File: config.mk
export PLATFORM = ihp-sg13g2
export DESIGN_NAME = ps2_rx_fifo_flat
export DESIGN_NICKNAME = d
export VERILOG_FILES = /design/src/rtl/ps2_rx_fifo_if.sv /design/src/rtl/ps2_rx_fifo.sv /design/src/flat_wrapper.sv
export SDC_FILE = /design/constraint.sdc
export NUM_CORES = 1
export LEC_CHECK = 0
export ABC_AREA = 1
export BUFFER_PORTS_ARGS = -buffer_cell sg13g2_buf_2
export CAP_MARGIN = 20
export CORE_MARGIN = 17
export CORE_UTILIZATION = 60
export DETAILED_ROUTE_END_ITERATION = 8
export PLACE_DENSITY = 0.93
export SLEW_MARGIN = 20
export SYNTH_ARGS = -nofsm -noshare
export SYNTH_HDL_FRONTEND = slang
export SYNTH_SLANG_ARGS = --single-unit
export TNS_END_PERCENT = 20
File: constraint.sdc
create_clock -name clk -period 1.9 [get_ports clk]
set_input_delay 0.285 -clock clk [delete_from_list [all_inputs] [get_ports clk]]
set_output_delay 0.285 -clock clk [all_outputs]
set_load 0.1 [all_outputs]
File: src/rtl/ps2_rx_fifo_if.sv
// rtl/ps2_rx_fifo_if.sv - read side and status pulses of the PS/2 receive FIFO
interface ps2_rx_fifo_if #(
    parameter int FIFO_DEPTH = 8
);
    localparam int CNT_W = $clog2(FIFO_DEPTH) + 1;

    logic             rd_en;
    logic [9:0]       rd_data;
    logic             empty;
    logic             full;
    logic [CNT_W-1:0] count;
    logic             parity_err;
    logic             frame_err;
    logic             overflow;

    // receiver side: produces entries and status
    modport master (
        input  rd_en,
        output rd_data, empty, full, count, parity_err, frame_err, overflow
    );

    // consumer side: pops entries and watches status
    modport slave (
        output rd_en,
        input  rd_data, empty, full, count, parity_err, frame_err, overflow
    );
endinterface

File: src/rtl/ps2_rx_fifo.sv
// rtl/ps2_rx_fifo.sv - filtered PS/2 deframer with prefix merge and result FIFO
module ps2_rx_fifo #(
    parameter int FILTER_LEN  = 8,
    parameter int TIMEOUT_CYC = 200000,
    parameter int FIFO_DEPTH  = 8,
    parameter int DECODE      = 1
) (
    input  logic          clk,
    input  logic          reset,
    input  logic          ps2clk,
    input  logic          ps2data,
    ps2_rx_fifo_if.master bus
);
    localparam int PTR_W = $clog2(FIFO_DEPTH);
    localparam int CNT_W = PTR_W + 1;
    localparam int FLT_W = $clog2(FILTER_LEN);
    localparam int WD_W  = $clog2(TIMEOUT_CYC + 1);
    localparam bit DEC   = (DECODE != 0);

    typedef enum logic [1:0] {IDLE, DATA, PARITY, STOP} state_t;

    logic             clk_meta_q, clk_sync_q, dat_meta_q, dat_sync_q;
    logic [FLT_W-1:0] flt_cnt_q, flt_cnt_d;
    logic             filt_q, filt_d, filt_dly_q, data_filt_q, data_filt_d;
    logic             fall;

    state_t           state_q, state_d;
    logic [2:0]       bit_cnt_q, bit_cnt_d;
    logic [7:0]       shift_q, shift_d;
    logic             par_q, par_d;
    logic [WD_W-1:0]  wd_q, wd_d;
    logic             ext_q, ext_d, brk_q, brk_d;
    logic             push_q, push_d, perr_q, perr_d, ferr_q, ferr_d;
    logic [9:0]       push_data_q, push_data_d;

    logic [9:0]       mem_q [FIFO_DEPTH];
    logic [PTR_W-1:0] wr_ptr_q, wr_ptr_d, rd_ptr_q, rd_ptr_d;
    logic [CNT_W-1:0] count_q, count_d;
    logic             perr_out_q, ferr_out_q, ovf_q, ovf_d;
    logic             full, empty, do_push, do_pop;

    // two-stage synchronisers, idle line level out of reset
    always_ff @(posedge clk or negedge reset) begin
        if (!reset) begin
            clk_meta_q <= 1'b1;
            clk_sync_q <= 1'b1;
            dat_meta_q <= 1'b1;
            dat_sync_q <= 1'b1;
        end else begin
            clk_meta_q <= ps2clk;
            clk_sync_q <= clk_meta_q;
            dat_meta_q <= ps2data;
            dat_sync_q <= dat_meta_q;
        end
    end

    // clock follows the synchronised line only after FILTER_LEN equal samples;
    // data is captured on that same cycle so it stays aligned with the filtered clock
    always_comb begin
        flt_cnt_d   = '0;
        filt_d      = filt_q;
        data_filt_d = data_filt_q;
        if (clk_sync_q != filt_q) begin
            if (flt_cnt_q == FLT_W'(FILTER_LEN - 1)) begin
                filt_d      = clk_sync_q;
                data_filt_d = dat_sync_q;
            end else begin
                flt_cnt_d = flt_cnt_q + 1'b1;
            end
        end
    end

    // filter state
    always_ff @(posedge clk or negedge reset) begin
        if (!reset) begin
            flt_cnt_q   <= '0;
            filt_q      <= 1'b1;
            filt_dly_q  <= 1'b1;
            data_filt_q <= 1'b1;
        end else begin
            flt_cnt_q   <= flt_cnt_d;
            filt_q      <= filt_d;
            filt_dly_q  <= filt_q;
            data_filt_q <= data_filt_d;
        end
    end

    assign fall = filt_dly_q & ~filt_q;

    // frame deframing, watchdog and prefix merge; results leave as registered strobes
    always_comb begin
        state_d     = state_q;
        bit_cnt_d   = bit_cnt_q;
        shift_d     = shift_q;
        par_d       = par_q;
        wd_d        = wd_q;
        ext_d       = ext_q;
        brk_d       = brk_q;
        push_d      = 1'b0;
        push_data_d = push_data_q;
        perr_d      = 1'b0;
        ferr_d      = 1'b0;
        if (fall) begin
            wd_d = '0;
            case (state_q)
                IDLE: begin
                    if (data_filt_q) begin
                        ferr_d = 1'b1;
                        ext_d  = 1'b0;
                        brk_d  = 1'b0;
                    end else begin
                        state_d   = DATA;
                        bit_cnt_d = '0;
                    end
                end
                DATA: begin
                    shift_d   = {data_filt_q, shift_q[7:1]};
                    bit_cnt_d = bit_cnt_q + 1'b1;
                    if (bit_cnt_q == 3'd7) state_d = PARITY;
                end
                PARITY: begin
                    par_d   = data_filt_q;
                    state_d = STOP;
                end
                STOP: begin
                    state_d = IDLE;
                    if (!data_filt_q) begin
                        ferr_d = 1'b1;
                        ext_d  = 1'b0;
                        brk_d  = 1'b0;
                    end else if (!((^shift_q) ^ par_q)) begin
                        perr_d = 1'b1;
                        ext_d  = 1'b0;
                        brk_d  = 1'b0;
                    end else if (DEC && shift_q == 8'hE0) begin
                        ext_d = 1'b1;
                    end else if (DEC && shift_q == 8'hF0) begin
                        brk_d = 1'b1;
                    end else begin
                        push_d      = 1'b1;
                        push_data_d = DEC ? {ext_q, brk_q, shift_q} : {2'b00, shift_q};
                        ext_d       = 1'b0;
                        brk_d       = 1'b0;
                    end
                end
                default: state_d = IDLE;
            endcase
        end else if (state_q != IDLE) begin
            if (wd_q == WD_W'(TIMEOUT_CYC - 1)) begin
                ferr_d  = 1'b1;
                state_d = IDLE;
                wd_d    = '0;
                ext_d   = 1'b0;
                brk_d   = 1'b0;
            end else begin
                wd_d = wd_q + 1'b1;
            end
        end else begin
            wd_d = '0;
        end
    end

    // frame FSM registers
    always_ff @(posedge clk or negedge reset) begin
        if (!reset) begin
            state_q     <= IDLE;
            bit_cnt_q   <= '0;
            shift_q     <= '0;
            par_q       <= 1'b0;
            wd_q        <= '0;
            ext_q       <= 1'b0;
            brk_q       <= 1'b0;
            push_q      <= 1'b0;
            push_data_q <= '0;
            perr_q      <= 1'b0;
            ferr_q      <= 1'b0;
        end else begin
            state_q     <= state_d;
            bit_cnt_q   <= bit_cnt_d;
            shift_q     <= shift_d;
            par_q       <= par_d;
            wd_q        <= wd_d;
            ext_q       <= ext_d;
            brk_q       <= brk_d;
            push_q      <= push_d;
            push_data_q <= push_data_d;
            perr_q      <= perr_d;
            ferr_q      <= ferr_d;
        end
    end

    assign full    = (count_q == CNT_W'(FIFO_DEPTH));
    assign empty   = (count_q == '0);
    assign do_pop  = bus.rd_en & ~empty;
    assign do_push = push_q & (~full | do_pop);

    // pointer and occupancy bookkeeping; a pop frees the slot a full-FIFO push lands in
    always_comb begin
        wr_ptr_d = wr_ptr_q;
        rd_ptr_d = rd_ptr_q;
        count_d  = count_q;
        ovf_d    = push_q & full & ~do_pop;
        if (do_push) wr_ptr_d = wr_ptr_q + 1'b1;
        if (do_pop)  rd_ptr_d = rd_ptr_q + 1'b1;
        if (do_push && !do_pop)      count_d = count_q + 1'b1;
        else if (!do_push && do_pop) count_d = count_q - 1'b1;
    end

    // FIFO control and error pulses, aligned with the cycle the push lands
    always_ff @(posedge clk or negedge reset) begin
        if (!reset) begin
            wr_ptr_q   <= '0;
            rd_ptr_q   <= '0;
            count_q    <= '0;
            ovf_q      <= 1'b0;
            perr_out_q <= 1'b0;
            ferr_out_q <= 1'b0;
        end else begin
            wr_ptr_q   <= wr_ptr_d;
            rd_ptr_q   <= rd_ptr_d;
            count_q    <= count_d;
            ovf_q      <= ovf_d;
            perr_out_q <= perr_q;
            ferr_out_q <= ferr_q;
        end
    end

    // storage array, contents only meaningful below count
    always_ff @(posedge clk) begin
        if (do_push) mem_q[wr_ptr_q] <= push_data_q;
    end

    assign bus.rd_data    = empty ? 10'h000 : mem_q[rd_ptr_q];
    assign bus.empty      = empty;
    assign bus.full       = full;
    assign bus.count      = count_q;
    assign bus.parity_err = perr_out_q;
    assign bus.frame_err  = ferr_out_q;
    assign bus.overflow   = ovf_q;
endmodule

File: src/flat_wrapper.sv
// flat-port wrapper written by rule: the top's interface ports become plain ports
module ps2_rx_fifo_flat 
#(
    parameter int FILTER_LEN  = 8,
    parameter int TIMEOUT_CYC = 200000,
    parameter int FIFO_DEPTH  = 8,
    parameter int DECODE      = 1
)
  (clk, reset, ps2clk, ps2data, bus_rd_en, bus_rd_data, bus_empty, bus_full, bus_count, bus_parity_err, bus_frame_err, bus_overflow);
  ps2_rx_fifo_if #(.FIFO_DEPTH(FIFO_DEPTH)) bus_i ();
  input  logic clk;
  input  logic reset;
  input  logic ps2clk;
  input  logic ps2data;
  input wire logic [$bits(bus_i.rd_en)-1:0] bus_rd_en;
  output wire logic [$bits(bus_i.rd_data)-1:0] bus_rd_data;
  output wire logic [$bits(bus_i.empty)-1:0] bus_empty;
  output wire logic [$bits(bus_i.full)-1:0] bus_full;
  output wire logic [$bits(bus_i.count)-1:0] bus_count;
  output wire logic [$bits(bus_i.parity_err)-1:0] bus_parity_err;
  output wire logic [$bits(bus_i.frame_err)-1:0] bus_frame_err;
  output wire logic [$bits(bus_i.overflow)-1:0] bus_overflow;
  assign bus_i.rd_en = bus_rd_en;
  assign bus_rd_data = bus_i.rd_data;
  assign bus_empty = bus_i.empty;
  assign bus_full = bus_i.full;
  assign bus_count = bus_i.count;
  assign bus_parity_err = bus_i.parity_err;
  assign bus_frame_err = bus_i.frame_err;
  assign bus_overflow = bus_i.overflow;
  ps2_rx_fifo #(.FILTER_LEN(FILTER_LEN), .TIMEOUT_CYC(TIMEOUT_CYC), .FIFO_DEPTH(FIFO_DEPTH), .DECODE(DECODE)) u_core (.clk(clk), .reset(reset), .ps2clk(ps2clk), .ps2data(ps2data), .bus(bus_i));
endmodule
==> results of run 1 <==
## stage by stage
stage	total power, mW	TNS (ns)
floorplan	6.080	0
global placement	6.550	0
detailed placement	6.600	0
CTS	10.33	0
global route	10.74	-0.04366
finish	10.45	0
## per-layer routing
layer	GRT usage	up-vias	wire, um
Metal1	-	2841	-
Metal4	0.02696	9	3726
Metal5	0	-	38
Metal3	0.1382	518	9194
Metal2	0.3156	2804	13130
## power by group through the flow
stage               clock network, mW  registers (mW)  logic (mW)
floorplan                           0            4.64        1.44
global placement                    0            4.53        2.02
detailed placement                  0            4.53        2.07
CTS                              3.66            4.50        2.17
global route                     3.82            4.52        2.39
finish                           3.66            4.51        2.27
## Yosys cell counts (4+ instances only)
library cell | count | share of area
a21oi_1 | 35 | 0.026
nand3_1 | 26 | 0.019
inv_1 | 82 | 0.037
nor2_1 | 44 | 0.026
xnor2_1 | 13 | 0.015
buf_1 | 37 | 0.022
nand4_1 | 6 | 0.0053
dfrbpq_1 | 150 | 0.60
a22oi_1 | 14 | 0.012
nor4_1 | 4 | 0.0036
nor2b_1 | 4 | 0.0030
o21ai_1 | 125 | 0.093
nor3_1 | 25 | 0.019
and3_1 | 9 | 0.0094
nand2_1 | 145 | 0.086
## cells by family (layout without fill, tap and decap cells)
kind of cell	after synthesis	after routing	share of synthesized area
AOI/OAI and AO/OA	178	178	0.1358
xor gates and xnor gates	16	16	0.01901
buffers and inverters	119	220	0.05850
DFF	150	150	0.6014
muxes	1	1	0.001485
other	1	80	0.0005939
and+or+nand+nor	275	275	0.1832
## what timing repair did
item	in CTS	in global routing
pin swaps	0	2
gates resized for setup	9	10
setup buffers	0	3
setup endpoints to repair	9	15
## worst reg2reg max path, stage by stage (launching register included)
cell	delay, ns
dfrbpq_2	0.19
inv_1	0.07
nand2_1	0.10
nor2_2	0.06
a21oi_1	0.21
nand2_1	0.18
nor2_1	0.18
nand2_1	0.26
buf_1	0.23
nand2_1	0.11
o21ai_1	0.09
## registers in the layout, indices dropped and copies added, names as in the netlist, 2 cells and up
register / flops
u_core.mem_q: 80
u_core.wd_q: 18
u_core.push_data_q: 10
u_core.shift_q: 8
u_core.bus.count: 4
u_core.bit_cnt_q: 3
u_core.flt_cnt_q: 3
u_core.rd_ptr_q: 3
u_core.wr_ptr_q: 3
u_core.state_q: 2
## final timing paths
path	from	end	slack, ns	cells after the start
min in group asynchronous	reset	u_core.dat_meta_q$_DFF_PN1_	0.11	1
worst min-delay path	ps2clk	u_core.clk_meta_q$_DFF_PN1_	0.03	2
worst max-delay path	u_core.rd_ptr_q[0]$_DFFE_PN0P_	bus_rd_data[1]	0.06	8
worst max register to register	u_core.bus.count[2]$_DFFE_PN0P_	u_core.mem_q[2][4]$_DFFE_PP_	0.08	10
max in group asynchronous	reset	u_core.rd_ptr_q[0]$_DFFE_PN0P_	1.16	4
worst min register to register	u_core.clk_meta_q$_DFF_PN1_	u_core.clk_sync_q$_DFF_PN1_	0.19	0
## layout by cell type, fill, tap and decap left out, types with 2 or more instances in the layout
cell | synthesis | final
nor3_2 | 3 | 3
and2_1 | 2 | 2
a221oi_1 | 3 | 3
nor3_1 | 25 | 25
nand2_1 | 145 | 144
nor2_1 | 44 | 42
a21oi_1 | 35 | 35
and3_1 | 9 | 9
buf_8 | 0 | 36
nand3_1 | 26 | 26
dfrbpq_1 | 150 | 144
nand4_1 | 6 | 6
tiehi | 1 | 80
o21ai_1 | 125 | 125
xor2_1 | 3 | 3
buf_2 | 0 | 30
xnor2_1 | 13 | 13
dfrbpq_2 | 0 | 6
buf_1 | 37 | 42
buf_16 | 0 | 16
inv_1 | 82 | 88
nor2b_1 | 4 | 4
nand2_2 | 1 | 2
inv_2 | 0 | 2
buf_4 | 0 | 4
nand2b_1 | 3 | 3
inv_4 | 0 | 2
a22oi_1 | 14 | 14
nor2_2 | 0 | 2
nor4_1 | 4 | 4
## area by class of cell
type | instances | area, um^2
timing repair buffer | 78 | 698.5
inverter | 82 | 460.9
fill | 687 | 5046
clock inverter | 10 | 54.43
sequential | 150 | 7359
tie | 80 | 580.6
clock buffer | 50 | 1511
multi-input combinational | 470 | 4160
==> results by group, run 1 <==
Outcome
  – Run status: complete, but fails checks
  – Failing checks: fanout limit

CTS
  – CTS root buffer: buf_8
  – CTS clk-pin slew, worst paths: 0.03 ns
  – Total CTS buffers: 49
  – H-tree Lvls: 5
  – CTS tree: built
  – Clock latency on the worst-skew pair: 0.38 ns
  – CTS Buffer Depth: 3
  – TritonCTS Sinks: 150
  – Hold buffers post-CTS: 0

Worst setup path
  – Slowest stage delay, CP: approximately 0.22 ns
  – Worst setup SP type: flip-flop
  – Family with the most delay on the worst path: buffers and inverters
  – Buffers and inverters on the worst path: 4
  – CP max stage cell: dfrbpq_2
  – CP Class: flip-flop to primary output
  – CP required: roughly 1.6 ns
  – Cell Chain, Critical Path: inv_4, buf_2, buf_2, a21oi_1, o21ai_1, nand3_1, and3_1, buf_8
  – Setup crit end kind: primary output
  – Worst path most repeated cell: buf_2
  – Peak fanout along the critical path: 8
  – Arrival @ worst endpoint: 1.55 ns

Routing
  – Vias: 6172
  – Routed WL per cell: roughly 28 um
  – DR pass1 iterations: 5
  – First-iteration detailed-routing DRC count: ~580
  – Vias per cell: 6.709
  – DR DRC count: 0
  – Final WL: 26.09 mm
  – Post-DRT Antenna Nets: 0

Timing
  – Final Cycle Share: 0.9669
  – Final hold viol count: 0
  – Period minus WS final: 1.837 ns
  – Worst hold slack: 0.03226 ns
  – Final worst slack: 0.06289 ns
  – RSZ-0062 raised after global routing: true
  – Max-slew headroom: 0.8014
  – FMAX: 544.3 MHz
  – Max-fanout violation count: 1
  – Max-slew violation count: 0
  – Worst clock skew: between 0.02 and 0.03 ns
  – Worst-Margin Slew: ~0.5 ns
  – Final setup fails: 0

Final layout
  – Post-Layout Inst Area: 14830 um^2
  – Final Non-Filler Cells: 920
  – Share of cells above drive strength 1: 0.1141
  – ANT cells: 0
  – Layout Nets: 916
  – Final core occ: 0.7461
  – Syn-to-layout area delta: 21.32%

Global route
  – Vias in the first global route: 5855
  – Total gr overflow: 0
  – Initial antenna violation count: 0
  – Global-route wire length before repair: 40.30 mm
  – GRT Resource Usage Total: 0.1141
  – Largest net degree at the start of global routing: 17

Place
  – Post-placement worst setup slack: ~0.15 ns
  – Number of port buffers: 23
  – DP Wirelength: 15.46 mm
  – GP Congestion: 0.4518
  – Placed Cells: 857
  – Placed inst area: 13160 um^2

Power
  – P_int: 7.542 mW
  – Pwr dens: approximately 700 nW/um^2
  – Worst vdd ir: 14.36 mV
  – Net load switching power: 2.906 mW
  – Clk pwr share: 0.351
  – Gate power share: 0.217
  – Sw Share: 0.2781
  – LEAKAGE: about 450 nW
  – Sequential group share of total power: 0.432

Die
  – Core Area: ~20000 um^2
  – Boundary Pins: 24
  – Die W: approximately 180 um
  – Die area: about 31000 um^2
  – Die height: 176.7 um
  – Rows: 37
  – Initial core utilization: 0.6150
  – # Taps: 0

Synth
  – Seq cells post-synth: 150
  – Synth warn: 1
  – Mapped cell area: about 12000 um^2
  – Synth Flop Type: dfrbpq_1
  – Synth Instances: 740
  – Sequential fraction of the synthesis area: 0.6014
  – Syn avg cell area: 16.51 um^2
  – Synth cell types: 27

Worst hold path
  – Hold Crit Class: primary input to flip-flop

Flow run
  – Max cap viols: 0
Power figures use the tool's default switching activity.
==> run 2, diff against run 1 <==
CELL_PAD_IN_SITES_DETAIL_PLACEMENT = 0   (was default)
CELL_PAD_IN_SITES_GLOBAL_PLACEMENT = 1   (was default)
CORE_UTILIZATION = 49   (was 60)
==> run 2 against run 1 <==
  * The flow still finishes with violations (fanout limit)
  * Clock power down 2%
  * Clock skew down 0.019 ns
  * Sequential share of layout area down 0.073 points
  * Non-clock buffer count increased by 5
==> results by group, run 2 (synthesis gave the netlist of run 1 again) <==
Timing
  – RSZ-0062 raised after global routing: true
  – Period minus WS final: 1.786 ns (-0.05070 ns)
  – Setup TNS: 0 ns (unchanged)
  – Max-slew headroom: 0.8210 (+0.01963)
  – Max-slew violation count: 0 (unchanged)
  – Final Cycle Share: 0.9402 (-0.02669)
  – FMAX: 559.8 MHz (+2.8%)
  – Final worst slack: 0.1136 ns (+0.05070 ns)
  – Final hold viol count: 0 (unchanged)
  – Worst hold slack: 0.07564 ns (+0.04338 ns)
  – Worst clock skew: 0.006547 ns (-0.01887 ns)
  – Max-fanout violation count: 1 (unchanged)
  – Final setup fails: 0 (unchanged)
  – Worst-Margin Slew: 0.4488 ns (-0.04922 ns)

Final layout
  – Area taken by multi-input logic gates: 4157 um^2 (about the same)
  – Share of cells above drive strength 1: 0.1039 (-0.01023)
  – Most frequent cells in the layout: 146 x dfrbpq_1, 145 x nand2_1, 125 x o21ai_1, 90 x inv_1, 80 x tiehi
  – Commonest non-fill, non-tap cell in the layout: dfrbpq_1
  – Largest registers: u_core.mem_q: 80 flops, u_core.wd_q: 18 flops, u_core.push_data_q: 10 flops
  – Layout Nets: 921 (+0.55%)
  – Storage element area: 7356 um^2 (about the same)
  – Syn-to-layout area delta: 21.44% (about the same)
  – Number of flip-flops in the largest register: 80 (unchanged)
  – Post-Layout Inst Area: 14840 um^2 (about the same)
  – Fillcell total: 1251 (+82%)
  – Most flops, register: u_core.mem_q
  – ANT cells: 0 (unchanged)

Worst setup path
  – Cell Chain, Critical Path: inv_1, nor2_2, buf_2, a22oi_1, nand3_1, and3_1, buf_4
  – CP max stage cell: dfrbpq_1
  – CP Class: flip-flop to primary output
  – Family with the most delay on the worst path: buffers and inverters
  – CP required: 1.62 ns (about the same)
  – Worst setup SP type: flip-flop
  – Buffers and inverters on the worst path: 3 (-1)
  – Slowest stage delay, CP: 0.25 ns (+0.03 ns)
  – Peak fanout along the critical path: 8 (unchanged)
  – Setup crit end kind: primary output
  – Arrival @ worst endpoint: 1.50 ns (-0.05 ns)

Die
  – Rows: 41 (+11%)
  – # Taps: 0 (unchanged)
  – Boundary Pins: 24 (unchanged)
  – Initial core utilization: 0.5008 (-0.1141)
  – Core Area: 24400 um^2 (+23%)
  – Die height: 191.9 um (+8.6%)
  – Die area: 36830 um^2 (+18%)
  – Die W: 191.9 um (+8.6%)

Place
  – Placed inst area: 13190 um^2 (+0.19%)
  – Post-placement worst setup slack: 0.2965 ns (+0.1426 ns)
  – GP Congestion: 0.4855 (+7.5%)
  – Number of port buffers: 23 (unchanged)
  – DP Wirelength: 14.44 mm (-6.6%)

Power
  – Overall power: 10.23 mW (-2.1%)
  – Pwr dens: 689.3 nW/um^2 (-2.2%)
  – Worst vdd ir: 8.479 mV (-41%)
  – LEAKAGE: 684.6 nW (+53%)

Routing
  – Vias per cell: 5.655 (-16%)
  – Final WL: 20.01 mm (-23%)
  – Metal4 WL: 289 um (-92%)
  – Post-DRT Antenna Nets: 0 (unchanged)
  – DR DRC count: 0 (unchanged)
  – Metal2 Routed Length: 10.58 mm (-19%)
  – First-iteration detailed-routing DRC count: 233 (-59%)
  – Vias: 5225 (-15%)
  – Routed WL per cell: 21.66 um (-24%)
  – DR WL Metal3: 9.142 mm (-0.57%)
  – DR pass1 iterations: 4 (-1)

Worst hold path
  – Hold Crit Class: primary input to flip-flop

Global route
  – Global-route wire length before repair: 32.57 mm (-19%)
  – Vias in the first global route: 5387 (-8.0%)
  – Largest net degree at the start of global routing: 17 (unchanged)
  – GRT Resource Usage Total: 0.07626 (-0.03780)
  – Total gr overflow: 0 (unchanged)
  – Initial antenna violation count: 0 (unchanged)

CTS
  – CTS clk-pin slew, worst paths: 0.03 ns (about the same)
  – Total CTS buffers: 49 (unchanged)
  – H-tree Lvls: 5 (unchanged)
  – Clock latency on the worst-skew pair: 0.37 ns (about the same)
  – CTS root buffer: buf_8
  – TritonCTS Sinks: 150 (unchanged)
  – CTS tree: built
  – CTS Buffer Depth: 3 (unchanged)
  – Post-CTS Setup Inserts: 0 (unchanged)

Outcome
  – Failing checks: fanout limit
  – Run status: complete, but fails checks

Flow run
  – Max cap viols: 0 (unchanged)
## run 2: cell types whose count changed in the layout (fill, tap and decap cells not counted)
| cell | previous run | this run |
|---|---|---|
| nand2_1 | 144 | 145 |
| buf_4 | 4 | 10 |
| buf_8 | 36 | 33 |
| buf_2 | 30 | 23 |
| inv_2 | 2 | 1 |
| dfrbpq_2 | 6 | 4 |
| dlygate4sd3_1 | 0 | 2 |
| inv_4 | 2 | 1 |
| buf_1 | 42 | 48 |
| nand2_2 | 2 | 1 |
| inv_1 | 88 | 90 |
| dfrbpq_1 | 144 | 146 |
## run 2: what timing repair did
action,4_1_cts,5_1_grt
hold buffers,0,2
setup endpoints to repair,9,9
resized for setup,2,13
endpoints found under the hold margin,0,2
## run 2: cell type report
cell class	instances	area share
multi-input cells	470	0.2801
repair buffers	83	0.04952
flip-flops and latches	150	0.4957
clock inverters	10	0.003668
clock buffers	49	0.1014
tie cells	80	0.03912
inverters	82	0.03057
## run 2: where the power goes
part / total [mW] / switching (mW) / internal [mW]
logic: 2.13 / 1.56 / 0.572
clock network: 3.60 / 1.09 / 2.51
registers: 4.50 / 0.0778 / 4.42
total: 10.2 / 2.73 / 7.50
## run 2: final timing paths
path,start,end,slack (ns),cells after the start
max,u_core.rd_ptr_q[1]$_DFFE_PN0P_,bus_rd_data[6],0.11,7
min,bus_rd_en,u_core.bus.overflow$_DFF_PN0_,0.08,2
max reg2reg,u_core.wd_q[0]$_DFF_PN0_,u_core.wd_q[17]$_DFF_PN0_,0.25,9
min reg2reg,u_core.dat_meta_q$_DFF_PN1_,u_core.dat_sync_q$_DFF_PN1_,0.19,0
max in group asynchronous,reset,u_core.bit_cnt_q[2]$_DFFE_PN0P_,1.21,3
min in group asynchronous,reset,u_core.wr_ptr_q[1]$_DFFE_PN0P_,0.16,1
## run 2: stage by stage
step                      utilization  std cells
after detailed placement       0.5405        863
after CTS                      0.6046        922
after global routing           0.6082        924
after floorplan                     -        819
final                          0.6082        924
after global placement         0.5405        863
## run 2: per-layer routing
layer,track usage,up-vias,part of all wire
Metal5,0,-,0
Metal4,0,0,0.014
Metal3,0.1275,76,0.46
Metal2,0.1832,2295,0.53
Metal1,-,2854,-
==> run 3, diff against run 2 <==
BUFFER_PORTS_ARGS = default   (was -buffer_cell sg13g2_buf_2)
CORE_UTILIZATION = 50   (was 49)
DONT_BUFFER_PORTS = 1   (was default)
==> run 3 against run 2 <==
  * The flow still finishes with violations (fanout limit)
  * Setup slack lost 0.015 ns
  * Core utilization is 1.6 points higher
  * Fmax shrank 0.81%
  * Cell count down 1.6%
  * Critical endpoint is now bus_rd_data[2]
  * Clock-buffer cell count increased by 3
  * Sequential cell count is the same
  * Via count up 5.1%
  * Combinational power increased by 3%
  * Highest routed layer unchanged
  * Register-to-register slack improved by 0.04 ns
  * Sequential share of layout area up 0.38 points
  * Cell area decreased by 0.73%
==> results by group, run 3 (synthesis gave the netlist of run 1 again) <==
Die
  – Boundary Pins: 24 (unchanged)
  – Initial core utilization: 0.5181 (+0.01726)
  – Die W: 190.3 um (-0.83%)
  – Die area: 36230 um^2 (-1.7%)
  – Rows: 40 (-2.4%)
  – # Taps: 0 (unchanged)
  – Die height: 190.3 um (-0.83%)
  – Core Area: 23590 um^2 (-3.3%)

CTS
  – Clock latency on the worst-skew pair: 0.37 ns (about the same)
  – CTS clk-pin slew, worst paths: 0.03 ns (about the same)
  – CTS root buffer: buf_8
  – CTS tree: built
  – Total CTS buffers: 49 (unchanged)
  – TritonCTS Sinks: 150 (unchanged)
  – Post-CTS Setup Inserts: 0 (unchanged)
  – H-tree Lvls: 5 (unchanged)
  – CTS Buffer Depth: 3 (unchanged)

Routing
  – Metal2 Routed Length: 11.55 mm (+9.1%)
  – First-iteration detailed-routing DRC count: 342 (+47%)
  – Routed WL per cell: 23.57 um (+8.8%)
  – Vias per cell: 6.039 (+6.8%)
  – DR WL Metal3: 9.197 mm (+0.60%)
  – Final WL: 21.43 mm (+7.1%)
  – DR pass1 iterations: 4 (unchanged)
  – Post-DRT Antenna Nets: 0 (unchanged)
  – DR DRC count: 0 (unchanged)
  – Metal4 WL: 685 um (+140%)
  – Vias: 5489 (+5.1%)

Global route
  – Total gr overflow: 0 (unchanged)
  – Initial antenna violation count: 0 (unchanged)
  – Vias in the first global route: 5502 (+2.1%)
  – Largest net degree at the start of global routing: 71 (+54)
  – Global-route wire length before repair: 35.01 mm (+7.5%)
  – GRT Resource Usage Total: 0.08229 (+0.006028)

Worst setup path
  – CP required: 1.62 ns (about the same)
  – Arrival @ worst endpoint: 1.52 ns (+0.02 ns)
  – CP Class: flip-flop to primary output
  – R2R cell count: 8 (-1)
  – Worst setup SP type: flip-flop
  – Worst r2r src: u_core.bus.count[2]$_DFFE_PN0P_
  – Setup crit end kind: primary output
  – Peak fanout along the critical path: 8 (unchanged)
  – Crit path launch: u_core.rd_ptr_q[1]$_DFFE_PN0P_

Final layout
  – Number of flip-flops in the largest register: 80 (unchanged)
  – Area taken by multi-input logic gates: 4157 um^2 (unchanged)
  – Layout Nets: 903 (-2.0%)
  – Share of cells above drive strength 1: 0.08691 (-0.01699)
  – Most frequent cells in the layout: 145 x nand2_1, 145 x dfrbpq_1, 125 x o21ai_1, 90 x inv_1, 80 x tiehi
  – Syn-to-layout area delta: 20.55%
  – Largest registers: u_core.mem_q: 80 flops, u_core.wd_q: 18 flops, u_core.push_data_q: 10 flops
  – ANT cells: 0 (unchanged)
  – Most flops, register: u_core.mem_q
  – Storage element area: 7357 um^2 (about the same)
  – Fillcell total: 1161 (-7.2%)

Place
  – Post-placement worst setup slack: 0.3214 ns (+0.02487 ns)
  – GP Congestion: 0.4744 (-2.3%)
  – DP Wirelength: 14.92 mm (+3.3%)
  – Number of port buffers: 0 (-100%)

Outcome
  – Failing checks: fanout limit
  – Run status: complete, but fails checks

Power
  – Worst vdd ir: 14.67 mV (+73%)
  – Pwr dens: 699.8 nW/um^2 (+1.5%)
  – Overall power: 10.31 mW (+0.78%)
  – LEAKAGE: 648.0 nW (-5.3%)

Timing
  – Period minus WS final: 1.801 ns (+0.01465 ns)
  – Max-fanout violation count: 1 (unchanged)
  – Final hold viol count: 0 (unchanged)
  – Max-slew headroom: 0.8153 (-0.005713)
  – Final worst slack: 0.09894 ns (-0.01465 ns)
  – Worst-Margin Slew: 0.4632 ns (+0.01432 ns)
  – Final setup fails: 0 (unchanged)
  – RSZ-0062 raised after global routing: true
  – Setup TNS: 0 ns (unchanged)
  – FMAX: 555.2 MHz (-0.81%)
  – Max-slew violation count: 0 (unchanged)
  – Worst clock skew: 0.01149 ns (+0.004941 ns)
  – Final Cycle Share: 0.9479 (+0.007710)

Flow run
  – Max cap viols: 0 (unchanged)

Worst hold path
  – Hold Crit Class: primary input to async pin
-- run 3: cell count changes in the layout (fill, tap and decap cells not counted), sizes merged --
cell         delta
buf            -17
dlygate4sd3     +2
-- run 3: path summary, 6_finish.rpt --
check	endpoint	slack, ns
setup / recovery	bus_rd_data[2]	0.1
hold reg to reg	u_core.clk_sync_q$_DFF_PN1_	0.19
setup reg to reg	u_core.mem_q[3][2]$_DFFE_PP_	0.29
min in group clk	u_core.rd_ptr_q[0]$_DFFE_PN0P_	0.07
hold / removal	u_core.wr_ptr_q[2]$_DFFE_PN0P_	0.02
max in group asynchronous	u_core.bus.count[1]$_DFFE_PN0P_	1.46
-- run 3: report_power, final --
group	switching [mW]	internal, mW
sequential	0.0670	4.42
combinational	1.59	0.593
clock	1.11	2.53
-- run 3: metal layers --
layer	global-route usage	vias up	share of wire
Metal1	-	2808	-
Metal2	0.2113	2530	0.54
Metal3	0.1269	151	0.43
Metal4	0.0001226	0	0.032
Metal5	0	-	0
-- run 3: worst max-delay path, cell delays in order, from the launching register on --
cell and delay (ns):
dfrbpq_1 0.19, inv_1 0.08, nor2_2 0.16, buf_2 0.18, buf_1 0.11, a22oi_1 0.08
nand3_1 0.07, and3_1 0.12, buf_4 0.17
-- run 3: final cells by class --
type,count,area share
clock buffers,52,0.1036
clock inverters,10,0.003695
inverters,82,0.03079
multi-input cells,470,0.2822
flip-flops and latches,150,0.4994
tie cells,80,0.03941
repair buffers,65,0.04089
-- run 3: what timing repair did --
item	4_1_cts	5_1_grt
hold buffers	3	1
resized for setup	1	4
endpoints found under the hold margin	3	2
pin swaps	0	2
endpoints found under the setup margin	4	8
-- run 3: per-stage QoR --
step           area (um^2)  std cells    util  hold slack (ns)
2_1_floorplan        12810        819       -           0.1836
3_3_place_gp         13070        843  0.5543           0.1854
3_5_place_dp         13070        843  0.5543           0.1842
4_1_cts              14710        908  0.6235          0.01739
5_1_grt              14730        909  0.6245         0.004643
6_report             14730        909  0.6245          0.01959
